$ cat src/rtl/hack_isa_pkg.sv
// Hack ISA constants: instruction bit positions, datapath widths and the ALU control bundle.
package hack_isa_pkg;

    localparam int unsigned DATA_W = 16;
    localparam int unsigned ADDR_W = 15;

    localparam int unsigned INSTR_C = 15;
    localparam int unsigned A_SEL   = 12;
    localparam int unsigned C_ZX    = 11;
    localparam int unsigned C_NX    = 10;
    localparam int unsigned C_ZY    = 9;
    localparam int unsigned C_NY    = 8;
    localparam int unsigned C_F     = 7;
    localparam int unsigned C_NO    = 6;
    localparam int unsigned D_A     = 5;
    localparam int unsigned D_D     = 4;
    localparam int unsigned D_M     = 3;
    localparam int unsigned J_LT    = 2;
    localparam int unsigned J_EQ    = 1;
    localparam int unsigned J_GT    = 0;

    typedef struct packed {
        logic zx;
        logic nx;
        logic zy;
        logic ny;
        logic f;
        logic no;
    } alu_ctrl_t;

    // Field order of alu_ctrl_t matches instruction bits 11..6.
    function automatic alu_ctrl_t decode_alu_ctrl(logic [DATA_W-1:0] instr);
        return alu_ctrl_t'(instr[C_ZX:C_NO]);
    endfunction

endpackage

$ cat src/rtl/hack_alu.sv
// Combinational Hack ALU: optional zero/invert of each operand, add or and, optional output invert.
module hack_alu
    import hack_isa_pkg::*;
(
    input  logic [DATA_W-1:0] x_i,
    input  logic [DATA_W-1:0] y_i,
    input  alu_ctrl_t         ctrl_i,
    output logic [DATA_W-1:0] out_o,
    output logic              zr_o,
    output logic              ng_o
);

    logic [DATA_W-1:0] x_z, x_n, y_z, y_n, res;

    always_comb begin
        x_z   = ctrl_i.zx ? '0 : x_i;
        x_n   = ctrl_i.nx ? ~x_z : x_z;
        y_z   = ctrl_i.zy ? '0 : y_i;
        y_n   = ctrl_i.ny ? ~y_z : y_z;
        res   = ctrl_i.f ? (x_n + y_n) : (x_n & y_n);
        out_o = ctrl_i.no ? ~res : res;
        zr_o  = (out_o == '0);
        ng_o  = out_o[DATA_W-1];
    end

endmodule

$ cat src/rtl/hack_cpu_core.sv
// Single-cycle Hack CPU: A/D/PC registers, instruction decode, jump resolution and RAM write port.
module hack_cpu_core #(
    parameter int unsigned DATA_W   = 16,
    parameter int unsigned ADDR_W   = 15,
    parameter logic [14:0] RESET_PC = 15'd0
) (
    input  logic              clk,
    input  logic              rst,
    input  logic [DATA_W-1:0] instruction,
    input  logic [DATA_W-1:0] inM,
    input  logic              stall,
    output logic [DATA_W-1:0] outM,
    output logic              writeM,
    output logic [ADDR_W-1:0] addressM,
    output logic [ADDR_W-1:0] pc
);

    logic [DATA_W-1:0] a_q, a_d;
    logic [DATA_W-1:0] d_q, d_d;
    logic [ADDR_W-1:0] pc_q, pc_d;

    logic                   is_c;
    logic [DATA_W-1:0]      alu_y;
    logic [DATA_W-1:0]      alu_out;
    logic                   alu_zr;
    logic                   alu_ng;
    logic                   taken;
    hack_isa_pkg::alu_ctrl_t alu_ctrl;

    assign is_c     = instruction[hack_isa_pkg::INSTR_C];
    assign alu_y    = instruction[hack_isa_pkg::A_SEL] ? inM : a_q;
    assign alu_ctrl = hack_isa_pkg::decode_alu_ctrl(instruction);

    hack_alu u_alu (
        .x_i    (d_q),
        .y_i    (alu_y),
        .ctrl_i (alu_ctrl),
        .out_o  (alu_out),
        .zr_o   (alu_zr),
        .ng_o   (alu_ng)
    );

    assign taken = is_c & ((instruction[hack_isa_pkg::J_LT] & alu_ng)
                         | (instruction[hack_isa_pkg::J_EQ] & alu_zr)
                         | (instruction[hack_isa_pkg::J_GT] & ~alu_ng & ~alu_zr));

    // Jump target and memory address both use the pre-edge A, even when A is also a destination.
    always_comb begin
        a_d  = a_q;
        d_d  = d_q;
        pc_d = taken ? a_q[ADDR_W-1:0] : pc_q + 1'b1;
        if (!is_c) begin
            a_d = {{(DATA_W-ADDR_W){1'b0}}, instruction[ADDR_W-1:0]};
        end else begin
            if (instruction[hack_isa_pkg::D_A]) a_d = alu_out;
            if (instruction[hack_isa_pkg::D_D]) d_d = alu_out;
        end
    end

    always_ff @(posedge clk) begin
        if (rst) begin
            a_q  <= '0;
            d_q  <= '0;
            pc_q <= RESET_PC;
        end else if (!stall) begin
            a_q  <= a_d;
            d_q  <= d_d;
            pc_q <= pc_d;
        end
    end

    assign outM     = alu_out;
    assign writeM   = is_c & instruction[hack_isa_pkg::D_M] & ~stall & ~rst;
    assign addressM = a_q[ADDR_W-1:0];
    assign pc       = pc_q;

    logic unused_bits;
    assign unused_bits = ^{instruction[14:13], a_q[DATA_W-1:ADDR_W]};

endmodule

$ cat config.mk
export PLATFORM = ihp-sg13g2
export DESIGN_NAME = hack_cpu_core
export DESIGN_NICKNAME = d
export VERILOG_FILES = /design/src/rtl/hack_isa_pkg.sv /design/src/rtl/hack_alu.sv /design/src/rtl/hack_cpu_core.sv
export SDC_FILE = /design/constraint.sdc
export NUM_CORES = 1
export LEC_CHECK = 0
export BUFFER_PORTS_ARGS = -buffer_cell sg13g2_buf_2
export CAP_MARGIN = 0
export CORE_ASPECT_RATIO = 1.5
export CORE_MARGIN = 22
export CORE_UTILIZATION = 55
export DETAILED_ROUTE_END_ITERATION = 6
export PLACE_DENSITY = 0.77
export SLEW_MARGIN = 20
export SYNTH_ARGS = -nofsm -noshare
export SYNTH_HDL_FRONTEND = slang
export SYNTH_HIERARCHICAL = 1
export SYNTH_SLANG_ARGS = --single-unit
$ cat constraint.sdc
create_clock -name clk -period 4.7 [get_ports clk]
set_input_delay 0.705 -clock clk [delete_from_list [all_inputs] [get_ports clk]]
set_output_delay 0.705 -clock clk [all_outputs]
set_load 0.02 [all_outputs]
$ cat ihp-sg13g2_excerpts/config.mk
# From ihp-sg13g2/config.mk (excerpt)
# The design's config.mk overrides what is set with ?=.
export DONT_USE_CELLS += \
sg13g2_lgcp_1 \
sg13g2_sighold \
sg13g2_slgcp_1 \
sg13g2_dfrbp_2
export IO_PLACER_V ?= Metal2
export IO_PLACER_H ?= Metal3
export MIN_ROUTING_LAYER    ?= Metal2
export MAX_ROUTING_LAYER    ?= Metal5
$ cat ihp-sg13g2_excerpts/tech.lef
# From ihp-sg13g2/lef/sg13g2_tech.lef (excerpt)
LAYER Metal2
  TYPE ROUTING ;
  DIRECTION VERTICAL ;
  PITCH 0.48 ;
  WIDTH 0.20 ;
END Metal2
LAYER Metal3
  TYPE ROUTING ;
  DIRECTION HORIZONTAL ;
  PITCH 0.42 ;
  WIDTH 0.20 ;
END Metal3
LAYER Metal4
  TYPE ROUTING ;
  DIRECTION VERTICAL ;
  PITCH 0.48 ;
  WIDTH 0.20 ;
END Metal4
LAYER Metal5
  TYPE ROUTING ;
  DIRECTION HORIZONTAL ;
  PITCH 0.42 ;
  WIDTH 0.20 ;
END Metal5
# From ihp-sg13g2/lef/sg13g2_stdcell.lef (excerpt)
SITE CoreSite
  CLASS CORE ;
  SIZE 0.48 BY 3.78 ;
END CoreSite
$ cat ihp-sg13g2_excerpts/setRC.tcl
# From ihp-sg13g2/setRC.tcl (excerpt)
# Resistance in kohm and capacitance in pF, per um of wire. Final timing uses extracted values instead.
set_layer_rc -layer Metal2 -resistance 2.53519E-03 -capacitance 1.69121E-04
set_layer_rc -layer Metal3 -resistance 1.54329E-03 -capacitance 1.82832E-04
set_layer_rc -layer Metal4 -resistance 6.31424E-04 -capacitance 1.66454E-04
set_layer_rc -layer Metal5 -resistance 6.84051E-04 -capacitance 8.57431E-05
set_wire_rc -signal -resistance 2.07259E-03 -capacitance 1.73072E-04
set_wire_rc -clock -resistance 2.48603E-03 -capacitance 1.44812E-04
$ cat ihp-sg13g2_excerpts/cells.lib
/* An excerpt, not the whole library; the values are those that the flow read. It holds, for a
   selection of cell families, the type with the most total area after synthesis of the first run.
   It also covers part of the worst setup path after synthesis of the first run. Delay tables are
   given for some arcs of that path, cut to the rows and columns near its slews and loads. Where
   several tables fit an arc's edges, the slowest sets its delay; tables that set no delay on this
   path are left out. The other tables are samples, cut to their first index points. Other cells,
   attributes and tables are omitted. */
/* ihp-sg13g2/lib/sg13g2_stdcell_typ_1p20V_25C.lib */
library (sg13g2_stdcell_typ_1p20V_25C) {
  delay_model : table_lookup;
  capacitive_load_unit (1,pf);
  leakage_power_unit : "1pW";
  time_unit : "1ns";
  voltage_unit : "1V";
  input_threshold_pct_fall : 50;
  input_threshold_pct_rise : 50;
  nom_temperature : 25;
  nom_voltage : 1.2;
  output_threshold_pct_fall : 50;
  output_threshold_pct_rise : 50;
  slew_lower_threshold_pct_fall : 20;
  slew_lower_threshold_pct_rise : 20;
  slew_upper_threshold_pct_fall : 80;
  slew_upper_threshold_pct_rise : 80;
  operating_conditions (sg13g2_stdcell_typ_1p20V_25C) {
    process : 1;
    temperature : 25;
    voltage : 1.2;
  }
  lu_table_template (TIMING_DELAY_7x7ds1) {
    variable_1 : input_net_transition;
    variable_2 : total_output_net_capacitance;
  }
  power_lut_template (passive_POWER_7x1ds1) {
    variable_1 : input_transition_time;
  }
  cell (sg13g2_a21oi_1) {
    area : 9.072;
    cell_leakage_power : 114.477;
    pin (Y) {
      direction : "output";
      function : "!((A1*A2)+B1)";
    }
    pin (A1) {
      direction : "input";
      capacitance : 0.00301392;
    }
    pin (A2) {
      direction : "input";
      capacitance : 0.00304949;
    }
    pin (B1) {
      direction : "input";
      capacitance : 0.00287829;
    }
  }
  cell (sg13g2_a221oi_1) {
    area : 14.5152;
    pin (Y) {
      direction : "output";
      function : "!((A1*A2)+(B1*B2)+C1)";
      timing () {
        related_pin : "A1";
        timing_sense : negative_unate;
        timing_type : combinational;
        when : "(A2 * !B1 * !B2 * !C1)";
        cell_fall (TIMING_DELAY_7x7ds1) {
          index_1 ("0.0186, 0.0966, 0.174");
          index_2 ("0.001, 0.0234, 0.039");
          values ( \
            "0.0513112, 0.151401, 0.216943", \
            "0.0874307, 0.193523, 0.25923", \
            "0.111719, 0.232021, 0.300224" \
          );
        }
      }
    }
    pin (A1) {
      direction : "input";
      capacitance : 0.00296655;
    }
    pin (A2) {
      direction : "input";
      capacitance : 0.00300247;
    }
    pin (B1) {
      direction : "input";
      capacitance : 0.00292453;
    }
    pin (B2) {
      direction : "input";
      capacitance : 0.00302059;
    }
    pin (C1) {
      direction : "input";
      capacitance : 0.0028559;
    }
  }
  cell (sg13g2_buf_4) {
    area : 14.5152;
    pin (X) {
      direction : "output";
      function : "A";
      timing () {
        related_pin : "A";
        timing_sense : positive_unate;
        timing_type : combinational;
        cell_fall (TIMING_DELAY_7x7ds1) {
          index_1 ("0.0186, 0.0966");
          index_2 ("0.001, 0.0936");
          values ( \
            "0.0624446, 0.126646", \
            "0.0998451, 0.165055" \
          );
        }
      }
    }
    pin (A) {
      direction : "input";
      capacitance : 0.00370215;
    }
  }
  cell (sg13g2_dfrbpq_1) {
    area : 48.9888;
    cell_leakage_power : 510.516;
    pin (Q) {
      direction : "output";
      function : "IQ";
    }
    pin (CLK) {
      direction : "input";
      capacitance : 0.00276968;
      internal_power () {
        rise_power (passive_POWER_7x1ds1) {
          index_1 ("0.0186, 0.0966, 0.174");
          values ( \
            "0.0110468, 0.0106605, 0.0106869" \
          );
        }
      }
    }
    pin (D) {
      direction : "input";
      capacitance : 0.00141962;
    }
    pin (RESET_B) {
      direction : "input";
      capacitance : 0.00508666;
    }
    ff (IQ,IQN) {
      clear : "RESET_B'";
      clocked_on : "CLK";
      next_state : "D";
    }
  }
  cell (sg13g2_nand3_1) {
    area : 9.072;
    pin (Y) {
      direction : "output";
      function : "!(A*B*C)";
      timing () {
        related_pin : "B";
        timing_sense : negative_unate;
        timing_type : combinational;
        cell_rise (TIMING_DELAY_7x7ds1) {
          index_1 ("0.0186, 0.0966, 0.174");
          index_2 ("0.001, 0.0234, 0.039");
          values ( \
            "0.0295372, 0.0930953, 0.136422", \
            "0.057047, 0.136423, 0.18092", \
            "0.0721303, 0.171405, 0.220565" \
          );
        }
      }
    }
    pin (A) {
      direction : "input";
      capacitance : 0.00287977;
    }
    pin (B) {
      direction : "input";
      capacitance : 0.00300949;
    }
    pin (C) {
      direction : "input";
      capacitance : 0.00297917;
    }
  }
  cell (sg13g2_nor2b_1) {
    area : 9.072;
    pin (Y) {
      direction : "output";
      function : "!(A+!B_N)";
      timing () {
        related_pin : "B_N";
        timing_sense : positive_unate;
        timing_type : combinational;
        cell_fall (TIMING_DELAY_7x7ds1) {
          index_1 ("0.0186, 0.0966, 0.174");
          index_2 ("0.001, 0.0234");
          values ( \
            "0.0589287, 0.112919", \
            "0.0923238, 0.147495", \
            "0.113054, 0.169206" \
          );
        }
      }
    }
    pin (A) {
      direction : "input";
      capacitance : 0.00292348;
    }
    pin (B_N) {
      direction : "input";
      capacitance : 0.00226593;
    }
  }
  cell (sg13g2_o21ai_1) {
    area : 9.072;
    pin (Y) {
      direction : "output";
      function : "!((A1+A2)*B1)";
      timing () {
        related_pin : "A1";
        timing_sense : negative_unate;
        timing_type : combinational;
        cell_fall (TIMING_DELAY_7x7ds1) {
          index_1 ("0.0966, 0.174");
          index_2 ("0.001, 0.0234");
          values ( \
            "0.0732122, 0.176555", \
            "0.089886, 0.206298" \
          );
        }
      }
    }
    pin (A1) {
      direction : "input";
      capacitance : 0.00337155;
    }
    pin (A2) {
      direction : "input";
      capacitance : 0.0033406;
    }
    pin (B1) {
      direction : "input";
      capacitance : 0.00320963;
    }
  }
  cell (sg13g2_xnor2_1) {
    area : 14.5152;
    cell_leakage_power : 194.767;
    pin (Y) {
      direction : "output";
      function : "!(A^B)";
    }
    pin (A) {
      direction : "input";
      capacitance : 0.00562179;
    }
    pin (B) {
      direction : "input";
      capacitance : 0.00508831;
    }
  }
}
Word level (Yosys, flattened, before mapping)
Cells that the tools add are included.

storage, ports and cells
  bits in registers = 47
  input port bits = 35
  output and inout bits = 47
  word-level logic and storage cells = 37

operators by class
  add/sub/neg operators = 2
  equal/unequal tests = 1
  multiplexer cells = 10
  bitwise operators = 18
  reduce and logical (&&, ||, !) cells = 3

operators with widths
  kind                   count
  $mux 16                9
  $not 16->16            3
  $add 16x16->16         1
  $and 16x16->16         1
  $logic_not 16->1       1
  $add 15x1->15 const B  1
  $mux 15                1
  $and 1x1->1            8
  $not 1->1              4
  $reduce_and 3->1       1
  $ne 2x2->1 const B     1
  $or 1x1->1             2
  $reduce_and 2->1       1

Longest topological paths before layout
Gate-level depths: netlist of the first run.

  depth in word-level cells = 14
  gate-level depth with buffers = 25
  mapped depth without buffers = 19

Hierarchy
The synthesis of the first run kept the hierarchy.

modules (own cells, without submodules)
  module         times used  cells each  area an instance (µm²)  seq. area each (µm²)
  hack_cpu_core  1           366         5168.8                  2302.5
  hack_alu       1           343         3666.6                  0.0

Worst setup path before layout of the first run
Ideal clock, no wire load.

  path kind = input to register
  start = input port instruction[12]
  end = register pc_q[5] (netlist: pc[5])
  setup time = 0.121 ns
  data arrival time = 3.686 ns
  path slack = 0.893 ns
  stages = 24
  path buffers = 6
  cell sequence = buf_1 -> mux2_1 -> nor2b_1 -> xnor2_1 -> o21ai_1 -> a21oi_2 -> a21oi_2 -> o21ai_1 -> buf_4 -> a221oi_1 -> buf_2 -> a221oi_1 -> buf_4 -> o21ai_1 -> xnor2_1 -> or3_1 -> nor4_2 -> a22oi_1 -> o21ai_1 -> buf_1 -> and2_1 -> buf_2 -> nand4_1 -> nand3_1

between the ends
  cells in the longest elaborated chain, start to end = 14
  elaborated cells between the ends (all ways) = 20
  classes of those cells = 1 x add/sub; 6 x mux; 12 x bitwise; 1 x reduce/logical

ends and longest elaborated chain
  what                                       line                                      RTL
  start, declared                            hack_cpu_core.sv:9                        input logic [DATA_W-1:0] instruction,
  $mux 16 *                                  hack_cpu_core.sv:31                       assign alu_y = instruction[hack_isa_pkg::A_SEL] ? inM : a_q;
  net alu_y[0]                               hack_cpu_core.sv:23                       logic [DATA_W-1:0] alu_y;
  $mux 16 *                                  hack_alu.sv:18                            y_z = ctrl_i.zy ? '0 : y_i;
  $not 16->16                                hack_alu.sv:19                            y_n = ctrl_i.ny ? ~y_z : y_z;
  $mux 16 *                                  hack_alu.sv:19
  $add 16x16->16 *                           hack_alu.sv:20                            res = ctrl_i.f ? (x_n + y_n) : (x_n & y_n);
  $mux 16 *                                  hack_alu.sv:20
  $not 16->16                                hack_alu.sv:21                            out_o = ctrl_i.no ? ~res : res;
  $mux 16 *                                  hack_alu.sv:21
  net outM[14]                               hack_cpu_core.sv:12                       output logic [DATA_W-1:0] outM,
  $logic_not 16->1 *                         hack_alu.sv:22                            zr_o = (out_o == '0);
  net alu_zr                                 hack_cpu_core.sv:25                       logic alu_zr;
  $and 1x1->1 or $not 1->1 (tied branches)   hack_cpu_core.sv:44, hack_cpu_core.sv:45
  $or 1x1->1 or $and 1x1->1 (tied branches)  hack_cpu_core.sv:44, hack_cpu_core.sv:45
  $or 1x1->1 *                               hack_cpu_core.sv:45                       | (instruction[hack_isa_pkg::J_GT] & ~alu_ng & ~alu_zr));
  $and 1x1->1 *                              hack_cpu_core.sv:43                       assign taken = is_c & ((instruction[hack_isa_pkg::J_LT] & alu_ng)
  $mux 15 *                                  hack_cpu_core.sv:51                       pc_d = taken ? a_q[ADDR_W-1:0] : pc_q + 1'b1;
  end signal, assigned                       hack_cpu_core.sv:68                       pc_q <= pc_d;
  end, declared                              hack_cpu_core.sv:20                       logic [ADDR_W-1:0] pc_q, pc_d;

The timed path passes the listed nets; every way through them passes the cells marked *.
A chain may end at the register's enable or synchronous reset.

Final worst setup path of the first run
  start = input port instruction[12]
  end = register pc_q[8] (netlist: pc[8])

between the ends
  cells in the longest elaborated chain, start to end = 14
  elaborated cells between the ends (all ways) = 20
  classes of those cells = 1 x add/sub; 6 x mux; 12 x bitwise; 1 x reduce/logical

ends and longest elaborated chain
  what                                              line
  $mux 16 *                                         hack_cpu_core.sv:31
  net alu_y[3]                                      hack_cpu_core.sv:23
  $mux 16 *                                         hack_alu.sv:18
  $not 16->16                                       hack_alu.sv:19
  $mux 16 *                                         hack_alu.sv:19
  $add 16x16->16 or $and 16x16->16 (tied branches)  hack_alu.sv:20
  $mux 16 *                                         hack_alu.sv:20
  $not 16->16                                       hack_alu.sv:21
  $mux 16 *                                         hack_alu.sv:21
  $logic_not 16->1 *                                hack_alu.sv:22
  net alu_zr                                        hack_cpu_core.sv:25
  $and 1x1->1 or $not 1->1 (tied branches)          hack_cpu_core.sv:44, hack_cpu_core.sv:45
  $or 1x1->1 or $and 1x1->1 (tied branches)         hack_cpu_core.sv:44, hack_cpu_core.sv:45
  $or 1x1->1 *                                      hack_cpu_core.sv:45
  $and 1x1->1 *                                     hack_cpu_core.sv:43
  $mux 15 *                                         hack_cpu_core.sv:51

Marks and branches as above.

The excerpt's cells in the synthesized netlist of the first run
instances and area
  cell              count  area of all instances (µm²)
  dfrbpq_1          47     2302.5
  xnor2_1           66     958.0
  a21oi_1           71     644.1
  o21ai_1           68     616.9
  nor2b_1           49     444.5
  nand3_1           26     235.9
  a221oi_1          10     145.2
  buf_4             6      87.1
  other types (30)  366    3401.3
  total             709    8835.4

Cell delays on the worst setup path before layout of the first run
Ideal clock, no wire load.

start of the path
  path kind = input to register
  input arrival = 0.7050 ns

arc by arc
  cell      timing arc  transitions   slew at the input (ns)  fanout  output load (pF)  arc delay (ns)
  buf_1     A -> X      rise -> rise  0.0000                  10      0.0510            0.1842
  mux2_1    S -> X      rise -> fall  0.2149                  1       0.0022            0.2049
  nor2b_1   B_N -> Y    fall -> fall  0.0335                  1       0.0051            0.0751
  xnor2_1   B -> Y      fall -> fall  0.0303                  6       0.0209            0.1581
  o21ai_1   A1 -> Y     fall -> rise  0.1387                  3       0.0121            0.1878
  a21oi_2   A1 -> Y     rise -> fall  0.1652                  3       0.0144            0.1166
  a21oi_2   B1 -> Y     fall -> rise  0.0838                  6       0.0198            0.1214
  o21ai_1   A1 -> Y     rise -> fall  0.1144                  1       0.0036            0.0891
  buf_4     A -> X      fall -> fall  0.0510                  7       0.0208            0.0918
  a221oi_1  A1 -> Y     fall -> rise  0.0318                  1       0.0027            0.1265
  buf_2     A -> X      rise -> rise  0.1075                  6       0.0193            0.1254
  a221oi_1  A1 -> Y     rise -> fall  0.0533                  1       0.0036            0.0791
  buf_4     A -> X      fall -> fall  0.0732                  5       0.0144            0.0980
  o21ai_1   A2 -> Y     fall -> rise  0.0280                  2       0.0091            0.1195
  xnor2_1   A -> Y      rise -> fall  0.1260                  4       0.0285            0.2142
  or3_1     A -> X      fall -> fall  0.1855                  1       0.0056            0.1967
  nor4_2    C -> Y      fall -> rise  0.0456                  2       0.0054            0.1263
  a22oi_1   A2 -> Y     rise -> fall  0.1214                  1       0.0031            0.0952
  o21ai_1   B1 -> Y     fall -> rise  0.0616                  1       0.0023            0.0444
  buf_1     A -> X      rise -> rise  0.0668                  5       0.0170            0.1173
  and2_1    B -> X      rise -> rise  0.0789                  3       0.0093            0.1204
  buf_2     A -> X      rise -> rise  0.0517                  10      0.0312            0.1185
  nand4_1   D -> Y      rise -> fall  0.0744                  1       0.0029            0.1168
  nand3_1   B -> Y      fall -> rise  0.0827                  1       0.0014            0.0535

end of the path
  data arrival time = 3.6860 ns
  required time = 4.5791 ns
  path slack = 0.8931 ns

==> flow_summary.json, run 1 <==
{
  "yosys.area.top_type_share_pct": 26.1,
  "seqCellArea_sq_um": 2300,
  "syn_area_sq_um": 8840,
  "hold_start": "d_q[11]",
  "synth_top_cell_by_area": "dfrbpq_1",
  "area_growth_pct": 13.2,
  "fin_tns_setup_ps": 0,
  "reg2regPathDepth": 20,
  "slowest_stage": "a221oi_1",
  "drc": 0,
  "cp-end-kind": "flip-flop",
  "hold-path-endpoint": "d_q[11]",
  "die_h_microns": 199,
  "dieArea_sq_um": 29400,
  "die_w_microns": 147,
  "cp.buffers_inverters": 4,
  "cp-start-kind": "primary input",
  "layout_common_cells": "buf_2, nand2_1, a21oi_1, o21ai_1, xnor2_1",
  "dr.pass1.iters": 5,
  "grt_antenna_before_repair": 0,
  "critPathMaxFanout": 8,
  "drv_fanout": 0,
  "io_pins": 82,
  "p_leak_nw": 389,
  "ys.flop_type": "dfrbpq_1",
  "cts_hold_repair.buffers": 0,
  "place.gp.congestion": 0.540,
  "antennaDiodeCount": 0,
  "final_antenna_net_count": 0,
  "synthTopCellsByArea": "dfrbpq_1, xnor2_1, a21oi_1",
  "yosys_warnings": 4,
  "synth_seq_cells": 47,
  "rrSetupSlack_ps": 1040,
  "slew_headroom_pct": 85.5,
  "grt-ovfl-total": 0,
  "tapCellCount": 0,
  "cts.sinks": 47,
  "synth_cell_types": 38,
  "final_common_cell": "buf_2",
  "r2r_end": "pc[8]",
  "first_iter_violations": 399,
  "cts_tree": "built",
  "fillers": 884,
  "critical-path-top-delay-family": "compound AO/OA/AOI/OAI gates",
  "wl_per_cell_microns": 25.8,
  "first_global_vias": 5161,
  "clock_latency_ps": 180,
  "ctsRootBufferMaster": "buf_8",
  "min_period_ps": 4240,
  "hold_violations": 0,
  "critPathMaxStageDelay_ps": 310,
  "min_path_cells": 2,
  "rsz0062_at_grt": "no",
  "finalNetCount": 883,
  "ctsHtreeMaxLevel": 3,
  "grt_max_degree": 9,
  "skew_ps": 3.34,
  "synthCells": 709,
  "setup_viol": 0,
  "holdWs_ps": 296,
  "cp.required_ps": 4750,
  "post_drt_via_cell_ratio": 6.52,
  "post_cts.repair.setup_buffers": 0,
  "ir_drop_uv": 2320,
  "finalCritPeriodShare_pct": 90.2,
  "crit_chain": "buf_2, buf_2, mux2_1, nor2b_1, xnor2_1, or2_1, a221oi_1, nand3b_1, o21ai_1, a221oi_1, a221oi_1, nor3_1, nor4_1, xnor2_1, nor4_2, nand2b_1, o21ai_1, buf_1, buf_1, a22oi_1, o21ai_1, a21oi_1",
  "vias": 5524,
  "r2r_start": "a_q[3]",
  "hold_class": "flip-flop to flip-flop",
  "cellPowerDensity_nw_per_um2": 126,
  "clk_pin_slew_ps": 30,
  "multi_input_area_sq_um": 5780,
  "grt_pass1_wl_mm": 33.9,
  "worstPathArrival_ps": 4290,
  "layout-drive-gt1-share_pct": 12.3,
  "port_buffers": 81,
  "synth.avg_cell_area_sq_um": 12.5,
  "hpwl_mm": 18.3,
  "drv_slew": 0,
  "status": "complete, no violations",
  "seq_area_frac_synth_pct": 26.1,
  "drv_cap": 0,
  "clockBufferDepth": 2,
  "initial_core_util_pct": 56.6,
  "core_area_sq_um": 15600,
  "cts_resized": 0,
  "drt-total-wl_mm": 21.8,
  "cts-buffers-inserted": 9,
  "grt_usage_pct": 10.2,
  "rows": 40,
  "fmax_mhz": 236,
  "critPathKind": "primary input to flip-flop",
  "worstMarginPinSlew_ps": 363
}
==> cell families after synthesis <==
logic type,synth area share (%)
xor+xnor,11.8
simple gates,29.8
compound gates,19.5
flops,26.1
other cells,0.0821
buf+inv,8.50
mux,4.31
==> layer usage <==
metal	part of all wire, %	wire, microns	global-route usage (%)	up-vias
Metal1	-	-	-	2671
Metal2	54	11900	29.4	2503
Metal3	36	7880	12.9	342
Metal4	9.4	2050	0.806	8
Metal5	0.18	39	0	-
==> cells in the mapped netlist (2+ instances only) <==
cell	number
a21o_1	5
a21oi_1	71
a21oi_2	3
a221oi_1	10
a22oi_1	19
and2_1	12
and3_1	4
buf_1	45
buf_2	11
buf_4	6
buf_8	2
dfrbpq_1	47
inv_1	24
inv_2	2
mux2_1	21
nand2_1	82
nand2b_1	16
nand3_1	26
nand3b_1	6
nand4_1	12
nor2_1	47
nor2b_1	49
nor3_1	18
nor4_1	6
o21ai_1	68
or2_1	10
or3_1	4
or4_1	3
xnor2_1	66
xor2_1	6
==> worst reg2reg max path, stage delays in order (launching register included) <==
cell and delay (ps):
dfrbpq_1 240, mux2_1 120, nor2b_1 150, xnor2_1 170
or2_1 140, a221oi_1 100, nand3b_1 250, o21ai_1 200
a221oi_1 150, a221oi_1 310, nor3_1 110, nor4_1 210
xnor2_1 250, nor4_2 100, nand2b_1 100, o21ai_1 300
buf_1 200, buf_1 160, a22oi_1 100, o21ai_1 110
a21oi_1 80
==> worst max path at each step <==
stage | start | to | slack (ps) | depth (start not counted)
3_5_place_dp | instruction[12] | pc[9] | 170 | 21
2_1_floorplan | instruction[12] | pc[5] | 890 | 24
4_1_cts | instruction[12] | pc[9] | 360 | 21
5_1_grt | instruction[12] | pc[9] | 110 | 22
6_report | instruction[12] | pc[8] | 460 | 22
3_3_place_gp | instruction[12] | pc[9] | 370 | 21
==> per-stage QoR <==
stage / power, mW / instance area [sq um] / worst slack [ps] / util [%] / cells
final: 1.26 / 10000 / 462 / 64.1 / 847
after global placement: 1.01 / 9750 / 367 / 62.5 / 833
after global routing: 1.32 / 10000 / 105 / 64.1 / 847
after floorplan: 0.898 / 9170 / 893 / - / 755
after detailed placement: 1.02 / 9750 / 174 / 62.5 / 833
after CTS: 1.26 / 9970 / 363 / 63.9 / 843
==> sequential cells by signal, summed over array words and instances (netlist names) <==
name,cells
a_q,16
pc,15
d_q,16
==> power breakdown <==
part	internal, mW	switching, mW
Combinational	0.165	0.267
Sequential	0.573	0.0161
Clock	0.141	0.101
Total	0.879	0.384
==> final cells by class <==
cell class | count | area share [%]
multi-input cells | 570 | 57.7
flip-flops and latches | 47 | 23.0
repair buffers | 147 | 12.2
tie cells | 47 | 3.41
clock buffers | 9 | 2.12
inverters | 26 | 1.45
clock inverters | 1 | 0.0544
No activity file was read; power rests on OpenSTA's default activity.
==> run 2, diff against run 1 <==
Settings changed: CTS_BUF_LIST set to sg13g2_buf_2.
==> flow_summary.json, run 2 (same netlist as run 1, synthesis figures left out) <==
{
  "cts_tree": "built",
  "ir_drop_uv": 1620,
  "clockBufferDepth": 2,
  "p_sw_share_pct": 32.4,
  "die_h_microns": 199,
  "seqPwrFrac_pct": 51.2,
  "hold_class": "flip-flop to flip-flop",
  "holdWs_ps": 307,
  "critPathMaxStageDelay_ps": 380,
  "critPathKind": "primary input to flip-flop",
  "intPower_mw": 0.770,
  "grt_antenna_before_repair": 0,
  "min_period_ps": 4310,
  "cellPowerDensity_nw_per_um2": 116,
  "place.gp.congestion": 0.540,
  "drv_cap": 0,
  "rows": 40,
  "hpwl_mm": 18.3,
  "antennaDiodeCount": 0,
  "clk_pin_slew_ps": 70,
  "post-place-ws_ps": 174,
  "finalNetCount": 879,
  "p_comb_share_pct": 37.7,
  "drc": 0,
  "layout_setup_ws_ps": 393,
  "p_clk_share_pct": 11.1,
  "ctsHtreeMaxLevel": 3,
  "fmax_mhz": 232,
  "cp-start-kind": "primary input",
  "switchingPower_mw": 0.369,
  "post_drt_via_cell_ratio": 6.51,
  "fin_tns_setup_ps": 0,
  "grt_usage_pct": 10.2,
  "tapCellCount": 0,
  "cts_resized": 0,
  "core_area_sq_um": 15600,
  "cpMostUsedCell": "o21ai_1",
  "skew_ps": 8.80,
  "grt-ovfl-total": 0,
  "drv_fanout": 0,
  "cts_hold_repair.buffers": 0,
  "dieArea_sq_um": 29400,
  "dr.pass1.iters": 5,
  "area_growth_pct": 11.4,
  "cp.required_ps": 4850,
  "cts.sinks": 47,
  "drv_slew": 0,
  "p_leak_nw": 393,
  "io_pins": 82,
  "cts-buffers-inserted": 9,
  "layout-drive-gt1-share_pct": 12.2,
  "finalPower_mw": 1.14,
  "initial_core_util_pct": 56.6,
  "post_cts.repair.setup_buffers": 0,
  "slew_headroom_pct": 85.3,
  "slowest_stage": "o21ai_1",
  "fillers": 901,
  "worstMarginPinSlew_ps": 369,
  "grt_pass1_wl_mm": 33.8,
  "first_global_vias": 5172,
  "rsz0062_at_grt": "no",
  "first_iter_violations": 419,
  "final_util_pct": 63.1,
  "grt_max_degree": 9,
  "die_w_microns": 147,
  "crit_chain": "buf_2, buf_2, mux2_1, nor2b_1, xnor2_1, or2_1, a221oi_1, nand3b_1, o21ai_1, nand2_1, a221oi_1, o21ai_1, o21ai_1, xnor2_1, nor4_2, nand2b_1, o21ai_1, buf_1, buf_1, a22oi_1, o21ai_1, a21oi_1",
  "worstPathArrival_ps": 4460,
  "hold_violations": 0,
  "final_common_cell": "buf_2",
  "finalCritPeriodShare_pct": 91.6,
  "setup_viol": 0,
  "cp-end-kind": "flip-flop",
  "wl_per_cell_microns": 25.7,
  "clock_latency_ps": 270,
  "layout_common_cells": "buf_2, nand2_1, a21oi_1, o21ai_1, xnor2_1",
  "ctsRootBufferMaster": "buf_2",
  "drt-total-wl_mm": 21.7,
  "vias": 5488,
  "critPathMaxFanout": 8,
  "final_antenna_net_count": 0,
  "status": "complete, no violations",
  "port_buffers": 81
}
run 2: changes by cell type in the layout (fill, tap and decap cells not counted), sizes merged:
cell,previous run,this run
buf,156,152
run 2: power by group through the flow:
stage / Sequential, mW / Clock (mW) / Combinational, mW
finish: 0.583 / 0.126 / 0.430
global route: 0.584 / 0.141 / 0.471
CTS: 0.583 / 0.129 / 0.427
detailed placement: 0.594 / 0 / 0.425
global placement: 0.594 / 0 / 0.416
floorplan: 0.591 / 0 / 0.307
run 2: area by class of cell:
type                            count  area (sq um)  share of cell area, %
Clock buffer                        9          81.6                  0.830
Clock inverter                      1          5.44                 0.0553
Inverter                           26           145                   1.47
Multi-Input combinational cell    570          5780                   58.7
Sequential cell                    47          2300                   23.4
Tie cell                           47           341                   3.47
Timing Repair Buffer              143          1190                   12.1
run 2: metrics by stage:
| step | cell area [sq um] | cells |
|---|---|---|
| floorplan | 9170 | 755 |
| global placement | 9750 | 833 |
| detailed placement | 9750 | 833 |
| CTS | 9840 | 843 |
| global route | 9840 | 843 |
| finish | 9840 | 843 |
run 2: layer usage:
| metal | vias up | wire [microns] | GRT usage [%] |
|---|---|---|---|
| Metal2 | 2505 | 11800 | 28.5 |
| Metal3 | 318 | 7910 | 12.9 |
| Metal4 | 2 | 1930 | 1.39 |
| Metal5 | - | 21 | 0 |
| Metal1 | 2663 | - | - |
run 2: worst max-delay path: cells and delay by family:
kind                   cells  cell delay [ps]
buffers and inverters      4              610
AND/OR/NAND/NOR            6              890
multiplexers               1              140
XOR/XNOR                   2              420
AO/OA/AOI/OAI              9             1700
run 2: final timing paths:
check                  startpoint  endpoint  slack, ps  cells past startpoint
setup / recovery  instruction[12]     pc[8]        390                     22
hold reg to reg           d_q[11]   d_q[11]        310                      2
setup reg to reg           a_q[3]     pc[8]        840                     20
hold / removal            d_q[11]   d_q[11]        310                      2
==> run 3, diff against run 2 <==
Settings changed: CORE_MARGIN 22 to not set, PLACE_DENSITY 0.77 to not set, PLACE_DENSITY_LB_ADDON set to 0.15.
==> flow_summary.json, run 3 (same netlist as run 1, synthesis figures left out) <==
{
  "status": "complete, no violations",
  "p_comb_share_pct": 37.9,
  "grt-ovfl-total": 0,
  "drc": 0,
  "dieArea_sq_um": 26300,
  "layout-drive-gt1-share_pct": 12.0,
  "first_iter_violations": 538,
  "clockBufferDepth": 2,
  "grt_usage_pct": 11.7,
  "instances_no_fill": 844,
  "wl_per_cell_microns": 26.6,
  "antennaDiodeCount": 0,
  "cts_resized": 0,
  "vias": 5613,
  "drv_slew": 0,
  "dr.pass1.iters": 5,
  "tapCellCount": 0,
  "port_buffers": 81,
  "min_period_ps": 4280,
  "final_antenna_net_count": 0,
  "finalCritPeriodShare_pct": 91.1,
  "setup_viol": 0,
  "worstPathArrival_ps": 4430,
  "skew_ps": 13.8,
  "final_common_cell": "buf_2",
  "cellPowerDensity_nw_per_um2": 116,
  "grt_antenna_before_repair": 0,
  "post_drt_via_cell_ratio": 6.65,
  "p_sw_share_pct": 32.7,
  "dp_cells": 834,
  "critPathMaxFanout": 8,
  "rsz0062_at_grt": "no",
  "die_h_microns": 190,
  "holdWs_ps": 307,
  "cp-end-kind": "flip-flop",
  "hpwl_mm": 18.6,
  "final_util_pct": 63.1,
  "place.gp.congestion": 0.548,
  "rows": 40,
  "cts.sinks": 47,
  "clk_pin_slew_ps": 70,
  "core_area_sq_um": 15600,
  "critPathMaxStageDelay_ps": 390,
  "first_global_vias": 5175,
  "die_w_microns": 138,
  "drv_fanout": 0,
  "dr_wl_metal4_mm": 2.96,
  "cts-buffers-inserted": 9,
  "fmax_mhz": 233,
  "cp-start-kind": "primary input",
  "hold_class": "flip-flop to flip-flop",
  "critPathKind": "primary input to flip-flop",
  "ctsRootBufferMaster": "buf_2",
  "drv_cap": 0,
  "seqPwrFrac_pct": 51.0,
  "crit_chain": "buf_2, buf_1, mux2_1, nor2b_1, xnor2_1, or2_1, a221oi_1, nand3b_1, o21ai_1, nand2_1, a221oi_1, o21ai_1, o21ai_1, xnor2_1, nor4_2, nand2b_1, o21ai_1, buf_1, buf_1, a21oi_1, a22oi_1, a21oi_1",
  "grt_max_degree": 9,
  "switchingPower_mw": 0.374,
  "io_pins": 82,
  "post_cts.repair.setup_buffers": 0,
  "fin_tns_setup_ps": 0,
  "dr_wl_metal3_mm": 7.99,
  "worstMarginPinSlew_ps": 443,
  "cts_hold_repair.buffers": 0,
  "placed_cell_area_sq_um": 9760,
  "wirelength_metal2_mm": 11.5,
  "grt_pass1_wl_mm": 34.7,
  "slowest_stage": "o21ai_1",
  "finalPower_mw": 1.14,
  "cts_tree": "built",
  "cp.required_ps": 4850,
  "ctsHtreeMaxLevel": 3,
  "drt-total-wl_mm": 22.4,
  "hold_violations": 0,
  "cpMostUsedCell": "o21ai_1",
  "critical-path-top-delay-family": "compound AO/OA/AOI/OAI gates",
  "p_clk_share_pct": 11.1,
  "layout_setup_ws_ps": 417,
  "initial_core_util_pct": 56.6,
  "area_growth_pct": 11.4,
  "final_area_sq_um": 9840,
  "post-place-ws_ps": 253,
  "clock_latency_ps": 270,
  "ir_drop_uv": 1490,
  "cp.buffers_inverters": 4,
  "intPower_mw": 0.770,
  "p_leak_nw": 389,
  "finalNetCount": 880,
  "slew_headroom_pct": 82.3,
  "layout_common_cells": "buf_2, nand2_1, a21oi_1, o21ai_1, xnor2_1"
}
## run 3: final cells by class
type,instances,area (sq um)
clock buffers,9,81.6
clock inverters,1,5.44
fillers,910,5760
inverters,26,145
multi-input cells,570,5780
flip-flops and latches,47,2300
tie cells,47,341
repair buffers,144,1190
## run 3: worst min-delay path, delay by kind of cell, from the launching register on
family	cells	cell delay, ps
flip-flops	1	190
AND/OR/NAND/NOR	1	40
AO/OA/AOI/OAI	1	50
## run 3: power by group through the flow
stage / Sequential [mW] / Combinational [mW] / Clock (mW)
after detailed placement: 0.595 / 0.427 / 0
after floorplan: 0.591 / 0.307 / 0
after global routing: 0.584 / 0.473 / 0.147
after CTS: 0.583 / 0.429 / 0.132
after global placement: 0.594 / 0.417 / 0
final: 0.583 / 0.434 / 0.127
## run 3: worst paths after layout
path | startpoint | to | slack [ps] | depth (start not counted)
worst max-delay path | instruction[12] | pc[13] | 420 | 22
worst min-delay path | d_q[6] | d_q[6] | 310 | 2
worst max register to register | a_q[3] | pc[13] | 890 | 20
worst min register to register | d_q[6] | d_q[6] | 310 | 2
## run 3: per-layer routing
layer	track usage (%)	vias to the layer above	share of wire, %
Metal5	0	-	0.022
Metal4	2.09	2	13
Metal3	14.1	425	36
Metal2	33.3	2528	51
Metal1	-	2658	-
